$ cat src/rtl/flit_rx_monitor_if.sv
`default_nettype none
// ============================================================================
// Module : flit_rx_monitor_if
// Brief  : Flit receive bus and packet-report signals for flit_rx_monitor.
// Rev    : 1.0  initial release
// ============================================================================
interface flit_rx_monitor_if #(
  parameter int N = 22
) ();
  logic           flit_valid;
  logic [2*N-1:0] flit_data;
  logic           busy;
  logic           pkt_done;
  logic [7:0]     pkt_flits;
  logic [15:0]    pkt_toggles;
  logic           pkt_err;
  logic [15:0]    pkt_count;

  // Flit source side
  modport master (
    output flit_valid, flit_data,
    input  busy, pkt_done, pkt_flits, pkt_toggles, pkt_err, pkt_count
  );

  // Monitor side
  modport slave (
    input  flit_valid, flit_data,
    output busy, pkt_done, pkt_flits, pkt_toggles, pkt_err, pkt_count
  );
endinterface
`default_nettype wire

$ cat src/rtl/flit_rx_monitor.sv
`default_nettype none
// ============================================================================
// Module : flit_rx_monitor
// Brief  : Frames incoming flits into packets, accumulates bus bit toggles
//          and reports per-packet flit count, toggle sum and truncation.
// Rev    : 1.0  initial release
// ============================================================================
module flit_rx_monitor #(
  parameter int N       = 22,
  parameter int PAYLOAD = 20,
  parameter int IDLE_TO = 8
) (
  input wire               clk,
  input wire               rst,
  flit_rx_monitor_if.slave bus
);

  localparam logic [7:0] c_payload = 8'(PAYLOAD);
  localparam logic [7:0] c_idle_to = 8'(IDLE_TO);

  typedef enum logic [1:0] {
    ST_IDLE   = 2'd0,
    ST_RECV   = 2'd1,
    ST_REPORT = 2'd2
  } state_t;

  state_t         r_state;
  state_t         w_state_nxt;

  logic [2*N-1:0] r_last_flit;
  logic [7:0]     r_flit_cnt;
  logic [15:0]    r_tog_sum;
  logic [7:0]     r_idle_cnt;
  logic [7:0]     r_pkt_flits;
  logic [15:0]    r_pkt_toggles;
  logic           r_pkt_err;
  logic [15:0]    r_pkt_count;

  logic [2*N-1:0] w_diff;
  logic [15:0]    w_pop;
  logic [16:0]    w_sum_ext;
  logic [15:0]    w_sum_sat;
  logic [7:0]     w_flit_cnt_nxt;
  logic [15:0]    w_tog_nxt;
  logic [7:0]     w_idle_nxt;
  logic           w_report;
  logic           w_report_err;

  // Toggle contribution of the flit on the bus against the bus history
  always_comb begin
    w_diff = bus.flit_data ^ r_last_flit;
    w_pop  = 16'd0;
    for (int i = 0; i < 2*N; i++) begin
      w_pop = w_pop + 16'(w_diff[i]);
    end
    w_sum_ext = {1'b0, r_tog_sum} + {1'b0, w_pop};
    w_sum_sat = w_sum_ext[16] ? 16'hFFFF : w_sum_ext[15:0];
  end

  always_comb begin
    w_state_nxt    = r_state;
    w_flit_cnt_nxt = r_flit_cnt;
    w_tog_nxt      = r_tog_sum;
    w_idle_nxt     = r_idle_cnt;
    w_report       = 1'b0;
    w_report_err   = 1'b0;

    case (r_state)
      ST_IDLE, ST_REPORT: begin
        if (bus.flit_valid) begin
          // A flit here opens a new packet; a one-flit packet completes at once
          w_flit_cnt_nxt = 8'd1;
          w_tog_nxt      = w_pop;
          w_idle_nxt     = 8'd0;
          if (c_payload == 8'd1) begin
            w_state_nxt = ST_REPORT;
            w_report    = 1'b1;
          end else begin
            w_state_nxt = ST_RECV;
          end
        end else begin
          w_state_nxt = ST_IDLE;
        end
      end

      ST_RECV: begin
        if (bus.flit_valid) begin
          w_flit_cnt_nxt = r_flit_cnt + 8'd1;
          w_tog_nxt      = w_sum_sat;
          w_idle_nxt     = 8'd0;
          if (w_flit_cnt_nxt == c_payload) begin
            w_state_nxt = ST_REPORT;
            w_report    = 1'b1;
          end
        end else begin
          w_idle_nxt = r_idle_cnt + 8'd1;
          if (w_idle_nxt == c_idle_to) begin
            w_state_nxt  = ST_REPORT;
            w_report     = 1'b1;
            w_report_err = 1'b1;
          end
        end
      end

      default: w_state_nxt = ST_IDLE;
    endcase
  end

  always_ff @(posedge clk or posedge rst) begin
    if (rst) begin
      r_state <= ST_IDLE;
    end else begin
      r_state <= w_state_nxt;
    end
  end

  // Report registers load on the edge entering REPORT so they are valid with pkt_done
  always_ff @(posedge clk or posedge rst) begin
    if (rst) begin
      r_last_flit   <= '0;
      r_flit_cnt    <= 8'd0;
      r_tog_sum     <= 16'd0;
      r_idle_cnt    <= 8'd0;
      r_pkt_flits   <= 8'd0;
      r_pkt_toggles <= 16'd0;
      r_pkt_err     <= 1'b0;
      r_pkt_count   <= 16'd0;
    end else begin
      r_flit_cnt <= w_flit_cnt_nxt;
      r_tog_sum  <= w_tog_nxt;
      r_idle_cnt <= w_idle_nxt;
      if (bus.flit_valid) begin
        r_last_flit <= bus.flit_data;
      end
      if (w_report) begin
        r_pkt_flits   <= w_flit_cnt_nxt;
        r_pkt_toggles <= w_tog_nxt;
        r_pkt_err     <= w_report_err;
        r_pkt_count   <= r_pkt_count + 16'd1;
      end
    end
  end

  assign bus.busy        = (r_state == ST_RECV);
  assign bus.pkt_done    = (r_state == ST_REPORT);
  assign bus.pkt_flits   = r_pkt_flits;
  assign bus.pkt_toggles = r_pkt_toggles;
  assign bus.pkt_err     = r_pkt_err;
  assign bus.pkt_count   = r_pkt_count;

endmodule
`default_nettype wire

$ cat src/flat_wrapper.sv
// flat-port wrapper written by rule: the top's interface ports become plain ports
module flit_rx_monitor_flat 
#(
  parameter int N       = 22,
  parameter int PAYLOAD = 20,
  parameter int IDLE_TO = 8
)
  (clk, rst, bus_flit_valid, bus_flit_data, bus_busy, bus_pkt_done, bus_pkt_flits, bus_pkt_toggles, bus_pkt_err, bus_pkt_count);
  flit_rx_monitor_if #(.N(N)) bus_i ();
  input wire clk;
  input wire rst;
  input wire logic [$bits(bus_i.flit_valid)-1:0] bus_flit_valid;
  input wire logic [$bits(bus_i.flit_data)-1:0] bus_flit_data;
  output wire logic [$bits(bus_i.busy)-1:0] bus_busy;
  output wire logic [$bits(bus_i.pkt_done)-1:0] bus_pkt_done;
  output wire logic [$bits(bus_i.pkt_flits)-1:0] bus_pkt_flits;
  output wire logic [$bits(bus_i.pkt_toggles)-1:0] bus_pkt_toggles;
  output wire logic [$bits(bus_i.pkt_err)-1:0] bus_pkt_err;
  output wire logic [$bits(bus_i.pkt_count)-1:0] bus_pkt_count;
  assign bus_i.flit_valid = bus_flit_valid;
  assign bus_i.flit_data = bus_flit_data;
  assign bus_busy = bus_i.busy;
  assign bus_pkt_done = bus_i.pkt_done;
  assign bus_pkt_flits = bus_i.pkt_flits;
  assign bus_pkt_toggles = bus_i.pkt_toggles;
  assign bus_pkt_err = bus_i.pkt_err;
  assign bus_pkt_count = bus_i.pkt_count;
  flit_rx_monitor #(.N(N), .PAYLOAD(PAYLOAD), .IDLE_TO(IDLE_TO)) u_core (.clk(clk), .rst(rst), .bus(bus_i));
endmodule
$ cat config.mk
export PLATFORM = ihp-sg13g2
export DESIGN_NAME = flit_rx_monitor_flat
export DESIGN_NICKNAME = d
export VERILOG_FILES = /design/src/rtl/flit_rx_monitor_if.sv /design/src/rtl/flit_rx_monitor.sv /design/src/flat_wrapper.sv
export SDC_FILE = /design/constraint.sdc
export NUM_CORES = 1
export LEC_CHECK = 0
export BUFFER_PORTS_ARGS = -buffer_cell sg13g2_buf_2
export CAP_MARGIN = 30
export CORE_MARGIN = 20
export CORE_UTILIZATION = 40
export DETAILED_ROUTE_END_ITERATION = 8
export PLACE_DENSITY = 0.62
export SLEW_MARGIN = 25
export SYNTH_ARGS = -nofsm -noshare
export SYNTH_HDL_FRONTEND = slang
export SYNTH_SLANG_ARGS = --single-unit
$ cat constraint.sdc
create_clock -name clk -period 9.1 [get_ports clk]
set_input_delay 0.455 -clock clk [delete_from_list [all_inputs] [get_ports clk]]
set_output_delay 0.455 -clock clk [all_outputs]
set_load 0.01 [all_outputs]
==> results.md, run 1 <==
- Area growth from synthesis to layout: 15.7%
- Outcome: finished, violations left
- Hold Slack: about 0.28 ns
- Worst-skew pair later-pin latency: 0.37 ns
- Max_cap viols: 0
- End of the worst hold path: u_core.bus.pkt_count[15]
- Synth Instances: ~920
- Syn Area/Cell: 15.8 µm²
- CTS tree: built
- Setup CP Type: reg2reg
- First-pass GRT wire length: between 40000 and 50000 µm
- Ys Warns: 1
- Core box area: about 35000 µm²
- Total GRT Usage: under 10%
- Unrepaired setup endpoints after global routing: false
- Total CTS buffers: slightly below 50
- Clk buf depth: 3
- Startpoint types: flop
- CP required: between 9 and 10 ns
- WL/cell: 24.7 µm
- CTS Root Cell: buf_8
- Peak Freq: approximately 230 MHz
- Die Y: approximately 230 µm
- Share of layout cells above drive strength 1: between 10 and 15%
- Initial core utilization: around 41%
- Top-level I/O count: 90
- Largest net degree at the start of global routing: 17
- R2R Setup Slk: about 4.7 ns
- Via count: about 6700
- Worst hold stages: 1
- CP endpoint kind: flop
- Via density per instance: 6.25
- First drt pass iteration count: 4
- # Taps: 0
- DRT antenna net count: 0
- Hold-fix buffers, CTS: 0
- TNS Setup: 0 ns
- DP Wirelength: about 20000 µm
- Final min period: about 4.4 ns
- H-tree Lvls: 5
- Failing checks: fanout limit
- Inserted Diodes: 0
- Critical path peak fanout: 8
- Drt drc: 0
- Top-area cell type share of the netlist area: about 40%
- Row Count: 49
- Reg2reg path depth: 22
- Final hold vios: 0
- Die area: between 50000 and 60000 µm²
- Worst-path clk slew: approximately 0.030 ns
- Input/output buffers: 89
- Setup slack at placement: 4.38 ns
- Slew @ Worst Pin: around 0.44 ns
- Antenna violations before repair: 0
- Inst Count DP: 1012
- Seq/Total Area, Yosys: roughly two fifths
- Slew headroom: a little over 80%
- Max-fanout violation count: 1
- Synth Net Count: around 970
- Clock Skew: around 0.0091 ns
- Post-synthesis register bit count: 119
- CP arrival: roughly 4.6 ns
- Post_cts resized: 0
- Worst Hold Class: reg2reg
- Hold Path Origin: u_core.bus.pkt_count[15]
- Iteration-0 DRC Markers: 296
- Final period util: between 40% and 50%
- GRT Residual Overflow: 0
- Final nets: approximately 1100
- Critical R2R Capture: u_core.bus.pkt_toggles[14]
- Post-CTS Setup Inserts: 0
- Worst Setup Slack, final: 4.70 ns
- Unique cell type count in the Yosys netlist: 38
- Clock sink count: roughly 120
- Post-Syn Area: ~15000 µm²
- Final Setup Violations: 0
- Die Wd: 231 µm
- Final Wtd Congestion: 0.516
- R2R Path Start: u_core.r_last_flit[38]
- Number of global-route vias before repair: ~7000
- Synth top area cells: dfrbpq_1 (40%), xnor2_1 (9.8%), mux2_1 (8.1%)
- Yosys top cell by area: dfrbpq_1
- Final Max Tran Viols: 0
- Routed Wire Length: 26500 µm
- Post-Layout Cell Count: about 1100
area by class of cell:
cell class / count / area (µm²)
clock inverters: 9 / 49.0
clock buffers: 49 / 1500
inverters: 37 / 201
flip-flops and latches: 119 / 5830
multi-input cells: 712 / 8060
repair buffers: 144 / 1210
fillers: 2076 / 18400
kinds of logic (layout without fill, tap and decap cells):
kind of cell           count (synthesis)  count (layout)  synth area share [%]
AND/OR/NAND/NOR                      333             333                  20.4
AO/OA/AOI/OAI                        173             173                  12.5
XOR/XNOR                             137             137                  13.7
flip-flops                           119             119                  40.1
buffers and inverters                 90             239                  4.60
multiplexers                          69              69                  8.78
state kept, by name (all words and copies together) (netlist names):
register / flops
u_core.r_last_flit: 44
u_core.bus.pkt_count: 16
u_core.bus.pkt_toggles: 16
u_core.r_tog_sum: 16
u_core.bus.pkt_flits: 8
u_core.r_flit_cnt: 8
u_core.r_idle_cnt: 8
u_core.r_state: 2
u_core.bus.pkt_err: 1
synth_stat cells, drive strengths merged:
| library cell | instances |
|---|---|
| a21o | 34 |
| a21oi | 39 |
| a221oi | 14 |
| a22oi | 23 |
| and2 | 32 |
| and3 | 8 |
| and4 | 6 |
| buf | 53 |
| dfrbpq | 119 |
| inv | 37 |
| mux2 | 68 |
| mux4 | 1 |
| nand2 | 90 |
| nand2b | 14 |
| nand3 | 43 |
| nand3b | 1 |
| nand4 | 34 |
| nor2 | 48 |
| nor2b | 13 |
| nor3 | 13 |
| nor4 | 8 |
| o21ai | 63 |
| or2 | 17 |
| or3 | 4 |
| or4 | 2 |
| xnor2 | 98 |
| xor2 | 39 |
stage by stage:
step,instance area [µm²],utilization (%)
3_3_place_gp,15300,43.3
5_1_grt,16800,47.7
4_1_cts,16800,47.7
6_report,16800,47.7
3_5_place_dp,15300,43.3
2_1_floorplan,14600,-
worst max-delay path, stage by stage (launching register included):
cell and delay [ns]:
dfrbpq_1 0.19, xor2_1 0.20, xor2_1 0.17, xnor2_1 0.21
xnor2_1 0.16, o21ai_1 0.12, nand4_1 0.21, and4_1 0.17
o21ai_1 0.24, a221oi_1 0.15, a221oi_1 0.32, xor2_1 0.21
xnor2_1 0.16, nand3_1 0.14, a21o_2 0.17, xor2_1 0.16
a221oi_1 0.18, o21ai_1 0.19, nand3_1 0.23, a21oi_2 0.15
buf_1 0.18, nand4_1 0.20, a221oi_1 0.16
cells in the final DEF, fill, tap and decap left out, types with 2 or more instances in the layout:
master,synthesis,routed
dfrbpq_1,119,119
xnor2_1,98,98
nand2_1,89,89
buf_2,4,89
mux2_1,65,65
o21ai_1,63,63
buf_1,41,55
nor2_1,48,48
inv_1,37,46
nand3_1,43,43
xor2_1,39,39
a21oi_1,37,37
nand4_1,34,34
a21o_1,33,33
buf_8,2,33
and2_1,32,32
a22oi_1,23,23
or2_1,16,16
buf_16,0,16
a221oi_1,14,14
nor2b_1,13,13
nor3_1,13,13
nand2b_1,12,12
and3_1,8,8
nor4_1,7,7
and4_1,6,6
mux2_2,3,3
or3_1,3,3
nand2b_2,2,2
or4_1,2,2
a21oi_2,2,2
routing by layer:
| metal | wire length [µm] | track usage (%) | vias to the layer above | share of wire [%] |
|---|---|---|---|---|
| Metal1 | - | - | 3568 | - |
| Metal2 | 13300 | 15.0 | 3025 | 50 |
| Metal3 | 12800 | 11.8 | 98 | 48 |
| Metal4 | 405 | 0 | 0 | 1.5 |
| Metal5 | 0 | 0 | - | 0 |
worst max path at each step:
stage / from / endpoint / slack (ns) / cells after the start
6_report: u_core.r_last_flit[38] / u_core.bus.pkt_toggles[14] / 4.70 / 22
5_1_grt: u_core.r_last_flit[38] / u_core.bus.pkt_toggles[14] / 4.22 / 22
4_1_cts: u_core.r_last_flit[38] / u_core.bus.pkt_toggles[14] / 4.71 / 22
3_5_place_dp: bus_flit_data[4] / u_core.bus.pkt_toggles[14] / 4.38 / 23
3_3_place_gp: bus_flit_data[38] / u_core.bus.pkt_toggles[14] / 4.50 / 23
2_1_floorplan: bus_flit_data[38] / u_core.bus.pkt_toggles[12] / 5.24 / 25
Power of run 1 is not shown: default switching activity piles up to over one toggle a cycle in this logic, so the estimate is an artifact.
==> run 2, diff against run 1 <==
Clock period 9.1 ns to 4.1 ns, I/O delays scaled along.
==> run 2 against run 1 <==
The run still ends with fanout limit unresolved. Final area is 5.1% higher. Critical path depth grew 4. Sequential share of layout area down 1.7 points. Worst setup slack lost 4.6 ns. Global-route usage increased by 0.13 points. Wire length increased by 4.2%. Core utilization rose by 2.4 points. Non-clock buffer count rose by 82. Cell count increased by 7.7%. Clock skew grew 0.0088 ns. Via count up 4.2%.
==> results.md, run 2 (synthesis results as in run 1) <==
- First-pass GRT wire length: 43400 µm (was 42500 µm)
- Largest net degree at the start of global routing: 17 (unchanged)
- Setup CP Type: reg2reg (unchanged)
- Die Wd: 231 µm (unchanged)
- GRT Residual Overflow: 0 (unchanged)
- Final min period: 3.98 ns (was 4.40 ns)
- Inserted Diodes: 0 (unchanged)
- CTS Root Cell: buf_8 (unchanged)
- CP required: 4.35 ns (was 9.33 ns)
- Initial core utilization: 41.2% (unchanged)
- CP endpoint kind: flop (unchanged)
- First drt pass iteration count: 4 (unchanged)
- # Taps: 0 (unchanged)
- Routed Wire Length: 27600 µm (was 26500 µm)
- Input/output buffers: 89 (unchanged)
- DP Area: 15400 µm² (was 15300 µm²)
- Hold Slack: 0.0507 ns (was 0.276 ns)
- Final hold vios: 0 (unchanged)
- DP Wirelength: 20700 µm (was 20300 µm)
- Unrepaired setup endpoints after global routing: true (was false)
- Via density per instance: 6.05 (was 6.25)
- WL/cell: 23.9 µm (was 24.7 µm)
- Final Max Tran Viols: 0 (unchanged)
- CTS tree: built (unchanged)
- Final non-filler cell area: 17700 µm² (was 16800 µm²)
- Critical path peak fanout: 7 (was 8)
- Die area: 53200 µm² (unchanged)
- R2R Setup Slk: 0.12 ns (was 4.70 ns)
- Die Y: 231 µm (unchanged)
- Total CTS buffers: 49 (unchanged)
- Total GRT Usage: 6.76% (was 6.63%)
- Antenna violations before repair: 0 (unchanged)
- CP arrival: 4.23 ns (was 4.62 ns)
- Max-fanout violation count: 1 (unchanged)
- Final nets: 1192 (was 1110)
- Failing checks: fanout limit (unchanged)
- Via count: 6975 (was 6691)
- Share of layout cells above drive strength 1: 14.2% (was 14.0%)
- Clock Skew: 0.0179 ns (was 0.00912 ns)
- Slew headroom: 84.0% (was 82.6%)
- H-tree Lvls: 5 (unchanged)
- Clk buf depth: 3 (unchanged)
- Slew @ Worst Pin: 0.401 ns (was 0.437 ns)
- Clock sink count: 119 (unchanged)
- Final Setup Violations: 0 (unchanged)
- Number of global-route vias before repair: 7077 (was 6952)
- Final period util: 97.1% (was 48.3%)
- Iteration-0 DRC Markers: 297 (was 296)
- Peak Freq: 251 MHz (was 228 MHz)
- Final Wtd Congestion: 0.516 (about the same)
- Commonest non-fill, non-tap cell in the layout: dfrbpq_1 (unchanged)
- Commonest non-fill, non-tap cells in the layout: dfrbpq_1 (118), buf_1 (105), xnor2_1 (98), buf_2 (96), nand2_1 (89) (was dfrbpq_1 (119), xnor2_1 (98), nand2_1 (89), buf_2 (89), mux2_1 (65))
- Area growth from synthesis to layout: 21.7% (was 15.7%)
- Max_cap viols: 0 (unchanged)
- Startpoint types: flop (unchanged)
- Worst-skew pair later-pin latency: 0.38 ns (was 0.37 ns)
- Row Count: 49 (unchanged)
- Outcome: finished, violations left (unchanged)
- Max reg flops: 44 (unchanged)
- Drt drc: 0 (unchanged)
- Worst Hold Class: in2reg (was reg2reg)
- DRT antenna net count: 0 (unchanged)
- Top-level I/O count: 90 (unchanged)
- Worst-path clk slew: 0.03 ns (about the same)
- Core box area: 35300 µm² (unchanged)
- Largest Register: u_core.r_last_flit (unchanged)
-- run 2: changes by cell type in the layout (fill, tap and decap cells not counted), sizes merged --
cell / previous run / this run
buf: 193 / 252
dlygate4sd3: 0 / 23
-- run 2: worst max-delay path, cell delays in order, from the launching register on --
cell	delay (ns)
dfrbpq_2	0.19
xor2_1	0.16
xnor2_1	0.16
buf_2	0.13
mux2_1	0.16
a221oi_1	0.14
buf_2	0.12
xor2_1	0.17
xnor2_1	0.19
buf_1	0.12
xnor2_1	0.10
a21oi_1	0.06
a221oi_1	0.15
buf_2	0.12
xor2_1	0.12
xnor2_1	0.16
nand3_1	0.12
a21o_2	0.18
xor2_1	0.17
a221oi_1	0.16
o21ai_1	0.20
nand3_1	0.18
a21oi_2	0.18
buf_1	0.12
buf_1	0.07
a221oi_1	0.09
mux2_1	0.14
-- run 2: path summary, 6_finish.rpt --
path / start / endpoint / cells past startpoint
max: u_core.r_last_flit[28] / u_core.bus.pkt_toggles[11] / 26
min: bus_flit_data[2] / u_core.r_last_flit[2] / 2
max reg2reg: u_core.r_last_flit[28] / u_core.bus.pkt_toggles[11] / 26
min reg2reg: u_core.bus.pkt_count[15] / u_core.bus.pkt_count[15] / 1
max in group asynchronous: rst / u_core.bus.pkt_count[4] / 6
min in group asynchronous: rst / u_core.r_idle_cnt[0] / 2
-- run 2: through the flow --
step                      cells  utilization (%)  TNS, ns  setup WS [ns]
after global placement     1031             43.7        0         0.0910
after CTS                  1089             48.1        0         0.0523
final                      1152             50.2        0          0.120
after detailed placement   1031             43.7  -0.0576        -0.0373
after floorplan             921                -        0          0.493
after global routing       1152             50.2    -4.73         -0.241
-- run 2: per-layer routing --
metal	vias up	GRT usage (%)	wire, µm
Metal1	3737	-	-
Metal2	3184	16.0	14300
Metal3	54	11.5	12800
Metal4	0	0	459
Metal5	-	0	0
-- run 2: final cells by class --
type,instances,area (µm²)
clock inverters,9,49.0
repair buffers,226,2050
clock buffers,49,1500
multi-input cells,712,8070
inverters,37,201
flip-flops and latches,119,5830
fillers,2015,17600
-- run 2: what timing repair did --
action | 4_1_cts | 5_1_grt
endpoints found under the hold margin | 0 | 23
setup buffers | 0 | 40
endpoints found under the setup margin | 0 | 32
hold buffers | 0 | 23
gates resized for setup | 0 | 7
Power of run 2 is left out for the same reason.
==> run 3, diff against run 2 <==
Settings changed: ABC_CLOCK_PERIOD_IN_PS set to 4100, PLACE_DENSITY 0.62 to unset.
==> run 3 against run 2 <==
The run still ends with fanout limit unresolved. Critical path depth decreased by 1. Maximum frequency increased by 1.8%. Core utilization decreased by 0.74 points. Clock-buffer cell count unchanged. Flip-flop and latch count unchanged. First-iteration DRC count decreased by 2.7%. Register-to-register slack improved by 0.07 ns. Cell count decreased by 1.3%. Wire length decreased by 1.0%. Final area decreased by 1.5%. Hold slack got worse by 0.015 ns. Highest routed layer unchanged.
==> results.md, run 3 (synthesis results as in run 1) <==
- Commonest non-fill, non-tap cells in the layout: dfrbpq_1 (119), buf_1 (103), buf_2 (101), xnor2_1 (98), nand2_1 (89) (was dfrbpq_1 (118), buf_1 (105), xnor2_1 (98), buf_2 (96), nand2_1 (89))
- CP arrival: 4.16 ns (was 4.23 ns)
- Via count: 6888 (was 6975)
- GRT Metal2 Usage: 15.5% (was 16.0%)
- Die area: 53200 µm² (unchanged)
- CP endpoint kind: flop (unchanged)
- Final min period: 3.91 ns (was 3.98 ns)
- Input/output buffers: 89 (unchanged)
- Total CTS buffers: 49 (unchanged)
- Worst Hold Class: in2reg (unchanged)
- Finished Core Util: 49.4% (was 50.2%)
- DRT antenna net count: 0 (unchanged)
- Share of layout cells above drive strength 1: 14.7% (was 14.2%)
- Iteration-0 DRC Markers: 289 (was 297)
- Drt drc: 0 (unchanged)
- CTS tree: built (unchanged)
- Slew @ Worst Pin: 0.361 ns (was 0.401 ns)
- GRT busiest layer: Metal2 (unchanged)
- Final nets: 1177 (was 1192)
- Failing checks: fanout limit (unchanged)
- # Taps: 0 (unchanged)
- Final Setup Violations: 0 (unchanged)
- Setup CP Type: reg2reg (unchanged)
- Row Count: 49 (unchanged)
- Top-level I/O count: 90 (unchanged)
- Max reg flops: 44 (unchanged)
- Worst setup path end: u_core.bus.pkt_toggles[7] (was u_core.bus.pkt_toggles[11])
- Routed Wire Length: 27300 µm (was 27600 µm)
- Total GRT Usage: 6.66% (was 6.76%)
- Critical path peak fanout: 6 (was 7)
- Final Wtd Congestion: 0.511 (was 0.516)
- Unrepaired setup endpoints after global routing: true (unchanged)
- Final hold vios: 0 (unchanged)
- Grt Metal3 use: 11.5% (about the same)
- Footprint of the multi-input gates: 8080 µm² (was 8070 µm²)
- Worst-skew pair later-pin latency: 0.38 ns (about the same)
- CP required: 4.36 ns (was 4.35 ns)
- Hold Path Origin: bus_flit_data[28] (was bus_flit_data[2])
- Metal4 usage: 0% (unchanged)
- Peak Freq: 256 MHz (was 251 MHz)
- Worst-path clk slew: 0.02 ns (was 0.03 ns)
- Reg2reg path depth: 25 (was 26)
- Clock sink count: 119 (unchanged)
- Critical R2R Capture: u_core.bus.pkt_toggles[7] (was u_core.bus.pkt_toggles[11])
- Largest Register: u_core.r_last_flit (unchanged)
- First-pass GRT wire length: 42700 µm (was 43400 µm)
- Largest net degree at the start of global routing: 17 (unchanged)
- WL/cell: 24.0 µm (was 23.9 µm)
- First drt pass iteration count: 4 (unchanged)
- R2R Setup Slk: 0.19 ns (was 0.12 ns)
- Startpoint types: flop (unchanged)
- Number of global-route vias before repair: 6947 (was 7077)
- Final period util: 95.4% (was 97.1%)
- Inserted Diodes: 0 (unchanged)
- GRT Residual Overflow: 0 (unchanged)
- Slew headroom: 85.6% (was 84.0%)
- DP Wirelength: 20300 µm (was 20700 µm)
- Initial core utilization: 41.2% (unchanged)
- CTS Root Cell: buf_8 (unchanged)
- H-tree Lvls: 5 (unchanged)
- R2R Path Start: u_core.r_last_flit[28] (unchanged)
- Clock Skew: 0.0161 ns (was 0.0179 ns)
- Critical path launch point: u_core.r_last_flit[28] (unchanged)
- Filler Cell Count: 2043 (was 2015)
- Outcome: finished, violations left (unchanged)
- Antenna violations before repair: 0 (unchanged)
- Clk buf depth: 3 (unchanged)
- Area growth from synthesis to layout: 19.9% (was 21.7%)
- Via density per instance: 6.06 (was 6.05)
- Max_cap viols: 0 (unchanged)
- Commonest non-fill, non-tap cell in the layout: dfrbpq_1 (unchanged)
- Die Wd: 231 µm (unchanged)
- Storage cell area: 5830 µm² (about the same)
- Die Y: 231 µm (unchanged)
- Core box area: 35300 µm² (unchanged)
- Final Max Tran Viols: 0 (unchanged)
- Max-fanout violation count: 1 (unchanged)
run 3: critical path: stages, from the launching register on:
cell	delay, ns
dfrbpq_1	0.19
xor2_1	0.15
xnor2_1	0.15
buf_2	0.13
mux2_1	0.16
a221oi_1	0.20
xor2_1	0.21
xnor2_1	0.18
buf_1	0.12
xnor2_1	0.12
a21oi_1	0.06
a221oi_1	0.21
xor2_1	0.19
xnor2_1	0.13
buf_2	0.11
xnor2_1	0.14
xor2_1	0.20
and2_1	0.12
a221oi_1	0.05
o21ai_1	0.17
nand3_1	0.22
a21oi_2	0.16
buf_2	0.13
buf_2	0.11
nand4_1	0.13
nand3_1	0.06
run 3: how the worst min path moves through the flow:
stage / endpoint / slack, ns / depth (start not counted)
after floorplan: u_core.bus.pkt_count[15] / 0.29 / 1
after global placement: u_core.bus.pkt_count[15] / 0.27 / 1
after detailed placement: u_core.bus.pkt_count[14] / 0.28 / 1
after CTS: u_core.r_last_flit[5] / 0.02 / 2
after global routing: u_core.r_last_flit[13] / 0.001 / 2
final: u_core.r_last_flit[28] / 0.04 / 2
run 3: per-layer routing:
metal	vias up	wire length (µm)
Metal3	90	12700
Metal1	3707	-
Metal4	0	418
Metal5	-	0
Metal2	3091	14100
run 3: area by class of cell:
type | instances | area share (%)
clock buffer | 49 | 8.62
clock inverter | 9 | 0.281
inverter | 37 | 1.15
multi-input combinational | 712 | 46.3
sequential | 119 | 33.4
timing repair buffer | 211 | 10.2
run 3: timing repair:
item,4_1_cts,5_1_grt
gates resized for setup,0,12
endpoints found under the setup margin,0,30
hold buffers,0,6
setup buffers,0,42
endpoints found under the hold margin,0,6
run 3: stage by stage:
| step | cells | TNS (ns) | hold slack, ns | area (µm²) | setup slack (ns) |
|---|---|---|---|---|---|
| after floorplan | 921 | 0 | 0.285 | 14600 | 0.493 |
| after global placement | 1031 | 0 | 0.271 | 15400 | 0.186 |
| after detailed placement | 1031 | 0 | 0.280 | 15400 | 0.0714 |
| after CTS | 1089 | 0 | 0.0189 | 17000 | 0.169 |
| after global routing | 1137 | -1.02 | 0.00109 | 17400 | -0.0912 |
| final | 1137 | 0 | 0.0352 | 17400 | 0.190 |
Power of run 3 is left out for the same reason.
